<file path="src/rtl/alu_op_issue.sv">
// alu_op_issue: issue stage in front of the 64-bit ALU.
// Decodes an RV64 instruction word together with its register-file read data
// into an {a, b, ALUop, illegal} entry, and buffers up to two entries between
// decode and execute with valid/ready handshakes on both sides.
//
// Ports:
//   clk, reset          clock and asynchronous active-high reset
//   in_valid/in_ready   input handshake for instr, rs1_data, rs2_data
//   instr               32-bit instruction word
//   rs1_data, rs2_data  register-file read data (DATA_W bits)
//   out_valid/out_ready output handshake for the head entry
//   a, b                ALU operands of the head entry
//   ALUop               4-bit ALU operation of the head entry
//   illegal             head entry holds an unsupported instruction
module alu_op_issue #(
    parameter int unsigned DATA_W = 64,
    parameter int unsigned DEPTH  = 2
) (
    input  logic              clk,
    input  logic              reset,
    input  logic              in_valid,
    output logic              in_ready,
    input  logic [31:0]       instr,
    input  logic [DATA_W-1:0] rs1_data,
    input  logic [DATA_W-1:0] rs2_data,
    output logic              out_valid,
    input  logic              out_ready,
    output logic [DATA_W-1:0] a,
    output logic [DATA_W-1:0] b,
    output logic [3:0]        ALUop,
    output logic              illegal
);

    localparam logic [3:0] ALU_AND = 4'b0000;
    localparam logic [3:0] ALU_OR  = 4'b0001;
    localparam logic [3:0] ALU_ADD = 4'b0010;
    localparam logic [3:0] ALU_SUB = 4'b0110;

    localparam logic [6:0] OPC_REG    = 7'b0110011;
    localparam logic [6:0] OPC_IMM    = 7'b0010011;
    localparam logic [6:0] OPC_LOAD   = 7'b0000011;
    localparam logic [6:0] OPC_STORE  = 7'b0100011;
    localparam logic [6:0] OPC_BRANCH = 7'b1100011;

    typedef struct packed {
        logic [DATA_W-1:0] a;
        logic [DATA_W-1:0] b;
        logic [3:0]        op;
        logic              ill;
    } entry_t;

    // Occupancy of the buffer; the encoding equals the entry count.
    typedef enum logic [1:0] {
        S_EMPTY = 2'd0,
        S_ONE   = 2'd1,
        S_FULL  = 2'd2
    } state_e;

    state_e state_q;
    entry_t head_q;
    entry_t tail_q;
    entry_t new_d;

    logic [6:0]        opcode;
    logic [2:0]        funct3;
    logic [6:0]        funct7;
    logic [DATA_W-1:0] imm_i;
    logic [DATA_W-1:0] imm_s;
    logic [1:0]        count;
    logic              push;
    logic              pop;
    logic              unused_rs1_field;

    assign opcode = instr[6:0];
    assign funct3 = instr[14:12];
    assign funct7 = instr[31:25];
    assign imm_i  = {{(DATA_W-12){instr[31]}}, instr[31:20]};
    assign imm_s  = {{(DATA_W-12){instr[31]}}, instr[31:25], instr[11:7]};

    // Register specifier rs1 is resolved upstream by the register-file read.
    assign unused_rs1_field = ^instr[19:15];

    always_comb begin
        new_d     = '0;
        new_d.ill = 1'b1;
        case (opcode)
            OPC_REG: begin
                if (funct7 == 7'b0000000 && funct3 == 3'b000) begin
                    new_d = '{a: rs1_data, b: rs2_data, op: ALU_ADD, ill: 1'b0};
                end else if (funct7 == 7'b0100000 && funct3 == 3'b000) begin
                    new_d = '{a: rs1_data, b: rs2_data, op: ALU_SUB, ill: 1'b0};
                end else if (funct7 == 7'b0000000 && funct3 == 3'b111) begin
                    new_d = '{a: rs1_data, b: rs2_data, op: ALU_AND, ill: 1'b0};
                end else if (funct7 == 7'b0000000 && funct3 == 3'b110) begin
                    new_d = '{a: rs1_data, b: rs2_data, op: ALU_OR, ill: 1'b0};
                end
            end
            OPC_IMM: begin
                case (funct3)
                    3'b000:  new_d = '{a: rs1_data, b: imm_i, op: ALU_ADD, ill: 1'b0};
                    3'b111:  new_d = '{a: rs1_data, b: imm_i, op: ALU_AND, ill: 1'b0};
                    3'b110:  new_d = '{a: rs1_data, b: imm_i, op: ALU_OR,  ill: 1'b0};
                    default: ;
                endcase
            end
            OPC_LOAD: begin
                if (funct3 == 3'b011) begin
                    new_d = '{a: rs1_data, b: imm_i, op: ALU_ADD, ill: 1'b0};
                end
            end
            OPC_STORE: begin
                if (funct3 == 3'b011) begin
                    new_d = '{a: rs1_data, b: imm_s, op: ALU_ADD, ill: 1'b0};
                end
            end
            OPC_BRANCH: begin
                if (funct3 == 3'b000) begin
                    new_d = '{a: rs1_data, b: rs2_data, op: ALU_SUB, ill: 1'b0};
                end
            end
            default: ;
        endcase
    end

    // in_ready depends on registered occupancy only, never on out_ready.
    assign count     = state_q;
    assign in_ready  = (count != 2'(DEPTH));
    assign out_valid = (state_q != S_EMPTY);
    assign push      = in_valid & in_ready;
    assign pop       = out_ready & out_valid;

    // The head register doubles as the output register, so it keeps its
    // contents when the buffer empties and the outputs hold their last values.
    always_ff @(posedge clk or posedge reset) begin
        if (reset) begin
            state_q <= S_EMPTY;
            head_q  <= '0;
            tail_q  <= '0;
        end else begin
            case (state_q)
                S_EMPTY: begin
                    if (push) begin
                        head_q  <= new_d;
                        state_q <= S_ONE;
                    end
                end
                S_ONE: begin
                    case ({push, pop})
                        2'b10: begin
                            tail_q  <= new_d;
                            state_q <= S_FULL;
                        end
                        2'b01: state_q <= S_EMPTY;
                        2'b11: head_q  <= new_d;
                        default: ;
                    endcase
                end
                S_FULL: begin
                    if (pop) begin
                        head_q  <= tail_q;
                        state_q <= S_ONE;
                    end
                end
                default: state_q <= S_EMPTY;
            endcase
        end
    end

    assign a       = head_q.a;
    assign b       = head_q.b;
    assign ALUop   = head_q.op;
    assign illegal = head_q.ill;

endmodule

</file>
<file path="config.mk">
export PLATFORM = asap7
export DESIGN_NAME = alu_op_issue
export DESIGN_NICKNAME = d
export VERILOG_FILES = /design/src/rtl/alu_op_issue.sv
export SDC_FILE = /design/constraint.sdc
export NUM_CORES = 1
export LEC_CHECK = 0
export ABC_AREA = 1
export BUFFER_PORTS_ARGS = -buffer_cell BUFx2_ASAP7_75t_R
export CAP_MARGIN = 10
export CORE_MARGIN = 2
export CORE_UTILIZATION = 45
export CORNER = BC
export DETAILED_ROUTE_END_ITERATION = 8
export PLACE_DENSITY = 0.68
export RECOVER_POWER = 25
export SETUP_SLACK_MARGIN = 30.0
export SYNTH_ARGS = -nofsm -noshare
export SYNTH_HDL_FRONTEND = slang
export SYNTH_SLANG_ARGS = --single-unit
</file>
<file path="constraint.sdc">
# times in ps, capacitances in fF
create_clock -name clk -period 690 [get_ports clk]
set_input_delay 34.5 -clock clk [delete_from_list [all_inputs] [get_ports clk]]
set_output_delay 34.5 -clock clk [all_outputs]
set_load 10 [all_outputs]
</file>
==> results of run 1 <==
## per-stage QoR
step	area, sq um	hold WS, ps	total power, W
floorplan	232	36.7	0.00211
global placement	250	38.0	0.00239
detailed placement	250	38.1	0.00240
CTS	267	0.247	0.00287
global route	266	0.453	0.00298
finish	266	0.880	0.00288
## worst min-delay path, cell delays in order
cell	delay, ps
BUFx2	10
BUFx2	12
INVx1	6
OAI21x1	7
NOR2x1	8
OAI21x1	7
## registers in the layout, indices dropped and copies added (netlist names)
register  flops
ALUop         3
a            64
b            64
count         2
illegal       1
tail_q      132
## layer usage
layer / global-route usage / share of wire / vias to the layer above
M5: 0.0221 / 0.048 / 0
M6: 0 / 0 / 0
M3: 0.173 / 0.48 / 866
M1: - / - / 6143
M4: 0.0286 / 0.10 / 203
M2: 0.203 / 0.37 / 8842
M7: 0 / 0 / -
## Yosys cell counts, drive strengths merged
| master | instances | area (sq um) |
|---|---|---|
| AND2 | 5 | 0.437 |
| AND3 | 3 | 0.262 |
| AND4 | 7 | 0.714 |
| AO21 | 260 | 22.7 |
| AO32 | 1 | 0.117 |
| AOI21 | 80 | 9.33 |
| BUF | 118 | 10.0 |
| DFFASRHQN | 266 | 101 |
| INV | 270 | 11.8 |
| NAND2 | 165 | 14.6 |
| NAND3 | 4 | 0.642 |
| NOR2 | 268 | 23.6 |
| NOR3 | 3 | 0.481 |
| OA21 | 2 | 0.204 |
| OA22 | 1 | 0.146 |
| OAI21 | 205 | 23.9 |
| OAI22 | 2 | 0.292 |
| TIEHI | 1 | 0.0437 |
| TIELO | 1 | 0.0437 |
## worst paths after layout
path,startpoint,to
min reg2reg,tail_q[2],tail_q[2]
min,rs2_data[34],b[34]
max reg2reg,count[1],b[38]
min in group asynchronous,reset,tail_q[93]
max,count[1],b[38]
max in group asynchronous,reset,b[6]
## logic make-up after synthesis
kind of cell / synth area share
AO/OA/AOI/OAI: 0.258
buffers and inverters: 0.0993
flip-flops: 0.458
other: 0.000397
AND/OR/NAND/NOR: 0.185
## power by group through the flow
stage	Combinational, W	Clock (W)	Sequential, W
2_1_floorplan	0.00141	0	0.000700
3_3_place_gp	0.00169	0	0.000702
3_5_place_dp	0.00169	0	0.000703
4_1_cts	0.00171	0.000465	0.000693
5_1_grt	0.00180	0.000480	0.000699
6_report	0.00173	0.000458	0.000692
## final cells by class
class	count	area [sq um]
tie	267	11.7
clock buffer	24	5.99
timing repair buffer	448	33.3
sequential	266	101
inverter	270	11.9
tap	162	4.72
fill	2546	215
multi-input combinational	1006	97.4
clock inverter	4	0.612
## placed cells by master (no fill, tap or decap), drive strengths merged
cell and count:
NOR2 268, OA21 2, NAND2 165, AND4 7, NAND3 4, AO21 260
OA22 1, BUF 472, DFFASRHQN 266, AOI21 80, TIELO 1, CKINVDC 1
TIEHI 266, AND2 5, AND3 3, OAI21 205, INV 273, AO32 1
OAI22 2, NOR3 3
==> results.yml, run 1 <==
routing:
  drt_pass1_iterations: 4
  wl_m3_um: 2410
  routed_via_density: 6.56
  m2_length_um: 1860
  antenna_left: 0
  first_iter_violations: 390
  routed-wl-m4_um: 503
  vias: 16054
  wl_per_cell_um: 2.05
  drt_wl_total_um: 5010
  drc: 0
timing:
  setup-tns-final_ps: 0
  setup_ws_ps: 282
  slew_viol_final: 118
  period_minus_slack_ps: 408
  finalHoldViolCount: 0
  fin_crit_sh: 0.592
  skew_ps: 4.83
  worst_pin_slew_ps: 427
  final-setup-viol-count: 0
  rsz0062_at_grt: "no"
  clock.fmax_mhz: 2450
  max_slew_margin: -0.334
power:
  irDropWorstVdd_v: 0.00634
  clkPwrFrac: 0.159
  power_switching_w: 0.00147
  p_sw_frac: 0.512
  p_leak_nw: 127
  pwr-share-comb: 0.601
  internal_power_w: 0.00141
  power_per_cell_area_nw_per_um2: 10800
  seqPwrFrac: 0.240
clocking:
  cts_buffer_depth: 3
  cts_tree: "done"
  h-tree-depth: 1
  insertion_delay_ps: 66
  post_cts_resized: 0
  numCtsBuffers: 16
  cts.clk_slew.worst_paths_ps: 24
  postCtsSetupBuffers: 0
  cts.sinks: 266
  cts-root-buf: "BUFx8"
  ctsHoldBuffers: 141
synthesis:
  synth-seq-area-share: 0.458
  ys_types: 26
  ys_ff_latch: 266
  netlist_area_sq_um: 220
  postSynthAreaPerCell_sq_um: 0.132
  syn_inst: 1662
  yosys_warnings: 1
run:
  max-cap-violations: 1
floorplan:
  initial_utilization: 0.457
  die_w_um: 26.1
  ios: 299
  dieArea_sq_um: 682
  core_region_area_sq_um: 482
  die_h_um: 26.1
  rows: 81
global_routing:
  grt_util_all_layers: 0.0870
  grt_pass1_wl_um: 7920
  grt_overflow: 0
  grt_start_max_net_pins: 121
  grt_pass1_vias: 14857
worst_setup_path:
  cp_max_fo: 93
  r2r_setup_slack_ps: 282
  path_depth: 7
  cp-start-kind: "register"
  worstPathArrival_ps: 457
  end_kind: "register"
  r2r_cells: 7
  path_cells: "INVx1 > NAND2x1 > OA21x2 > AO21x2 > BUFx6f > AO21x1 > OAI21x1"
  cp.required_ps: 739
  slowest_stage: "AO21x2"
  path_delay_family: "compound AO/OA/AOI/OAI gates"
  cpPeakStageDelay_ps: 77
  path_class: "reg2reg"
  crit_buf_inv: 2
final_layout:
  n_antenna_cell: 0
  fin_cells: 2447
  post-route-util: 0.553
  final_nets: 2439
  synthToLayoutAreaGrowth_pct: 21.0
  drive_above_1_share: 0.214
hold_path:
  hold_path_class: "in2reg"
  min_path_cells: 6
run_status:
  status: "complete, but fails checks"
  violations: "capacitance limit, slew limit"
placement:
  portBuffers: 292
  routabilityCongestion: 0.546
  dp.cells: 2276
  dp_slack_ps: 311
  dp_hpwl_um: 3320
(Power assumes the default switching activity.)
==> run 2: changes to the inputs <==
==> constraint.sdc (replaced) <==
# times in ps, capacitances in fF
create_clock -name clk -period 390 [get_ports clk]
set_input_delay 19.5 -clock clk [delete_from_list [all_inputs] [get_ports clk]]
set_output_delay 19.5 -clock clk [all_outputs]
set_load 10 [all_outputs]
==> run 2 against run 1 <==
Effect of this change:
- maximum frequency rose by 38%
- the flow finishes with violations (slew limit)
- worst hold slack gained 1.9 ps
- wire length rose by 4.2%
- critical path depth is the same
- critical path type unchanged
- count of clock-buffer cells in the layout down 3
- combinational power up 77%
- clock skew is 1.4 ps higher
- power is 77% higher
- first-iteration DRC count decreased by 4.6%
- utilization up 3.6 points
- non-clock buffer count rose by 224
- largest power group unchanged
- sequential share of layout area down 2.3 points
==> results.yml, run 2 (synthesis gave the netlist of run 1 again) <==
run_status:
  status: "complete, but fails checks"
  violations: "slew limit"
worst_setup_path:
  cp_max_fo: 87
  path_delay_family: "buffers and inverters"
  r2r-start: "count[0]"
  r2r_cells: 7
  path_cells: "INVx1 > AO21x1 > INVx1 > AND2x6 > BUFx3 > NOR2x1 > AO21x1"
  cpPeakStageDelay_ps: 63
  end_kind: "register"
  cp-start-kind: "register"
  slowest_stage: "BUFx3"
  crit_buf_inv: 3
  cp.required_ps: 439
  r2r_setup_slack_ps: 94
  worstPathArrival_ps: 346
  path_class: "reg2reg"
  reg2reg_to: "tail_q[116]"
final_layout:
  n_fill_cell: 2514
  drive_above_1_share: 0.285
  synthToLayoutAreaGrowth_pct: 28.9
  final_nets: 2663
  layout_commonest_cell: "BUFx2"
  largest_reg_flops: 132
  n_antenna_cell: 0
  final_cell_mix: "BUFx2, INVx1, DFFASRHQNx1, TIEHIx1, NOR2x1"
  regMostFlops: "tail_q"
routing:
  wl_per_cell_um: 1.96
  drc: 0
  routed_via_density: 6.39
  antenna_left: 0
  drt_wl_total_um: 5230
  vias: 17078
  first_iter_violations: 372
  drt_pass1_iterations: 4
timing:
  fin_crit_sh: 0.760
  skew_ps: 6.18
  final-setup-viol-count: 0
  finalHoldViolCount: 0
  setup-tns-final_ps: 0
  worst_pin_slew_ps: 322
  slew_viol_final: 1
  hold_ws_ps: 2.78
  clock.fmax_mhz: 3370
  rsz0062_at_grt: "no"
  period_minus_slack_ps: 296
  max_slew_margin: -0.00593
clocking:
  cts_tree: "done"
  post_cts_resized: 0
  h-tree-depth: 1
  cts-root-buf: "BUFx8"
  cts.clk_slew.worst_paths_ps: 16
  numCtsBuffers: 16
  cts.sinks: 266
  insertion_delay_ps: 66
  cts_buffer_depth: 3
placement:
  portBuffers: 292
  dp_hpwl_um: 3560
  routabilityCongestion: 0.550
hold_path:
  min_path_cells: 7
  hold_path_class: "in2reg"
  min_to: "b[19]"
  hold_start: "rs2_data[19]"
floorplan:
  rows: 81
  core_region_area_sq_um: 482
  initial_utilization: 0.457
  die_w_um: 26.1
  ios: 299
  die_h_um: 26.1
  dieArea_sq_um: 682
power:
  p_leak_nw: 141
  power_per_cell_area_nw_per_um2: 18000
  irDropWorstVdd_v: 0.0105
run:
  max-cap-violations: 0
global_routing:
  grt_pass1_wl_um: 8250
  grt_util_all_layers: 0.0904
  grt_pass1_vias: 16063
  grt_overflow: 0
  grt_start_max_net_pins: 94
run 2: cell count changes in the layout (fill, tap and decap cells not counted), moves of 2 or more:
| cell | delta |
|---|---|
| BUFx2 | +200 |
| BUFx3 | +12 |
| BUFx6f | +8 |
| INVx3 | +2 |
| INVx5 | +2 |
run 2: tightest hold or removal path: cells and delay by family:
| kind | cells | cell delay, ps |
|---|---|---|
| buf+inv | 4 | 41 |
| compound gates | 2 | 14 |
| simple gates | 1 | 8 |
run 2: where the power goes:
| part | switching (W) | leakage (nW) | internal (W) |
|---|---|---|---|
| Clock | 0.000379 | 6.04 | 0.000418 |
| Combinational | 0.00217 | 108 | 0.000903 |
| Sequential | 0.0000920 | 27.0 | 0.00113 |
| Total | 0.00264 | 141 | 0.00245 |
run 2: how the worst max path moves through the flow:
stage                     startpoint          end  slack (ps)  cells after the start
final                       count[0]  tail_q[116]          94                      7
after global routing        count[1]         b[4]          83                     10
after CTS                   count[1]         b[4]         101                     10
after detailed placement    instr[2]        a[38]          87                     11
after global placement      instr[2]        a[30]          90                     11
after floorplan                reset     ALUop[0]         121                      1
run 2: cell type report:
class,instances,area [sq um],share of cell area
inverters,270,11.9,0.0420
tie cells,267,11.7,0.0412
flip-flops and latches,266,101,0.355
repair buffers,672,50.8,0.179
multi-input cells,1006,97.5,0.344
well taps,162,4.72,0.0166
clock buffers,21,5.72,0.0201
clock inverters,7,0.569,0.00200
run 2: stage by stage:
stage               setup slack [ps]  area [sq um]  instances  total power, W  utilization
floorplan                        121           232       1927         0.00373            -
global placement                89.7           252       2298         0.00421        0.524
detailed placement              86.9           252       2298         0.00423        0.524
CTS                              101           283       2665         0.00512        0.588
global route                    83.3           284       2671         0.00526        0.589
finish                          93.5           284       2671         0.00509        0.589
run 2: routing by layer:
| metal | vias up | GRT usage | wire [um] |
|---|---|---|---|
| M1 | 6591 | - | - |
| M2 | 9381 | 0.207 | 1950 |
| M3 | 916 | 0.187 | 2540 |
| M4 | 190 | 0.0248 | 505 |
| M5 | 0 | 0.0228 | 232 |
| M6 | 0 | 0 | 0 |
| M7 | - | 0 | 0 |
run 2: repair_timing:
action                    4_1_cts  5_1_grt
hold buffers                  339        6
hold endpoints to repair      347       10
setup buffers                   0        0
==> run 3: changes to the inputs <==
==> constraint.sdc (replaced) <==
# times in ps, capacitances in fF
create_clock -name clk -period 290 [get_ports clk]
set_input_delay 14.5 -clock clk [delete_from_list [all_inputs] [get_ports clk]]
set_output_delay 14.5 -clock clk [all_outputs]
set_load 10 [all_outputs]
==> run 3 against run 2 <==
Effect of this change:
- the flow finishes with violations (capacitance limit, slew limit)
- power grew 36%
- count of clock-buffer cells in the layout down 3
- wire length rose by 5.6%
- maximum frequency up 17%
- worst hold slack improved by 0.11 ps
- register-to-register slack worse by 57 ps
- combinational power is 38% higher
- sequential power rose by 35%
==> results.yml, run 3 (synthesis gave the netlist of run 1 again) <==
floorplan:
  dieArea_sq_um: 682
  die_h_um: 26.1
  die_w_um: 26.1
  core_region_area_sq_um: 482
  rows: 81
  initial_utilization: 0.457
  ios: 299
placement:
  dp.cells: 2327
  routabilityCongestion: 0.563
  portBuffers: 292
  dp_hpwl_um: 3680
  place_area_sq_um: 256
worst_setup_path:
  cp.required_ps: 340
  crit_path_frequent_cell: "BUFx2"
  crit_buf_inv: 4
  path_class: "reg2reg"
  cp_max_fo: 13
  end_kind: "register"
  cpPeakStageDelay_ps: 46
  slowest_stage: "DFFASRHQNx1"
  worstPathArrival_ps: 304
  path_cells: "INVx1 > NAND2x2 > OA21x2 > AO21x2 > BUFx3 > AOI21x1 > OAI21x1 > BUFx2 > NAND2x1 > BUFx2"
  path_delay_family: "buffers and inverters"
  cp-start-kind: "register"
clocking:
  numCtsBuffers: 16
  cts-root-buf: "BUFx8"
  insertion_delay_ps: 66
  post_cts_resized: 0
  cts_buffer_depth: 3
  cts.clk_slew.worst_paths_ps: 16
  h-tree-depth: 1
  postCtsSetupBuffers: 0
  cts.sinks: 266
  cts_tree: "done"
hold_path:
  hold_path_class: "in2reg"
timing:
  rsz0062_at_grt: "no"
  skew_ps: 7.62
  fin_crit_sh: 0.874
  clock.fmax_mhz: 3950
  period_minus_slack_ps: 253
  max_slew_margin: -0.371
  worst_pin_slew_ps: 439
  final-setup-viol-count: 0
  finalHoldViolCount: 0
  setup-tns-final_ps: 0
  hold_ws_ps: 2.89
  slew_viol_final: 96
power:
  finalPower_w: 0.00693
  p_leak_nw: 151
  irDropWorstVdd_v: 0.0140
  power_per_cell_area_nw_per_um2: 23500
routing:
  wl_per_cell_um: 1.97
  vias: 17920
  antenna_left: 0
  routed_via_density: 6.39
  first_iter_violations: 293
  drt_wl_total_um: 5520
  drt_pass1_iterations: 4
  drc: 0
final_layout:
  n_antenna_cell: 0
  final_cell_mix: "BUFx2, INVx1, DFFASRHQNx1, TIEHIx1, NOR2x1"
  fin_cells: 2806
  synthToLayoutAreaGrowth_pct: 33.9
  regMostFlops: "tail_q"
  final_area_sq_um: 295
  final_nets: 2798
  layout_commonest_cell: "BUFx2"
  largest_reg_flops: 132
  drive_above_1_share: 0.322
global_routing:
  grt_pass1_wl_um: 8750
  grt_overflow: 0
  grt_pass1_vias: 17000
  grt_util_all_layers: 0.0960
  grt_start_max_net_pins: 96
run_status:
  status: "complete, but fails checks"
  violations: "capacitance limit, slew limit"
run:
  max-cap-violations: 1
run 3: cell type report:
class / count / area [sq um]
Tap cell: 162 / 4.72
Clock buffer: 18 / 5.09
Sequential cell: 266 / 101
Clock inverter: 10 / 1.06
Multi-Input combinational cell: 1006 / 97.5
Fill cell: 2427 / 187
Timing Repair Buffer: 807 / 62.0
Tie cell: 267 / 11.7
Inverter: 270 / 11.9
run 3: path summary, 6_finish.rpt:
path                         startpoint          end  slack, ps  depth (start not counted)
setup / recovery               count[1]         b[2]         37                         10
hold / removal             rs1_data[61]  tail_q[130]          3                          6
setup reg to reg               count[1]         b[2]         37                         10
hold reg to reg               tail_q[2]    tail_q[2]         38                          1
max in group asynchronous         reset        a[39]        103                          6
min in group asynchronous         reset   tail_q[55]         40                          5
run 3: power by group:
| group | switching [W] | internal, W |
|---|---|---|
| sequential | 0.000124 | 0.00152 |
| clock | 0.000524 | 0.000514 |
| combinational | 0.00296 | 0.00129 |
| total | 0.00361 | 0.00333 |
run 3: timing repair:
| action | CTS | global route |
|---|---|---|
| hold buffers | 448 | 2 |
| endpoints found under the setup margin | 0 | 4 |
| hold endpoints to repair | 353 | 3 |
run 3: stage by stage:
stage / worst slack [ps] / utilization
after floorplan: 51.7 / -
after global placement: 49.7 / 0.531
after detailed placement: 44.2 / 0.531
after CTS: 43.0 / 0.611
after global routing: 30.0 / 0.612
final: 36.6 / 0.612
run 3: tightest hold or removal path: stages:
cell and delay, ps:
BUFx2 10, BUFx2 12, BUFx2 13, NAND2x1 9, AOI21x1 8, AO21x1 15
run 3: per-layer routing:
| metal | up-vias | GRT usage | routed length [um] |
|---|---|---|---|
| M5 | 0 | 0.0225 | 220 |
| M2 | 9830 | 0.217 | 1960 |
| M3 | 1036 | 0.203 | 2780 |
| M4 | 193 | 0.0255 | 560 |
| M6 | 0 | 0 | 0 |
| M1 | 6861 | - | - |
| M7 | - | 0 | 0 |
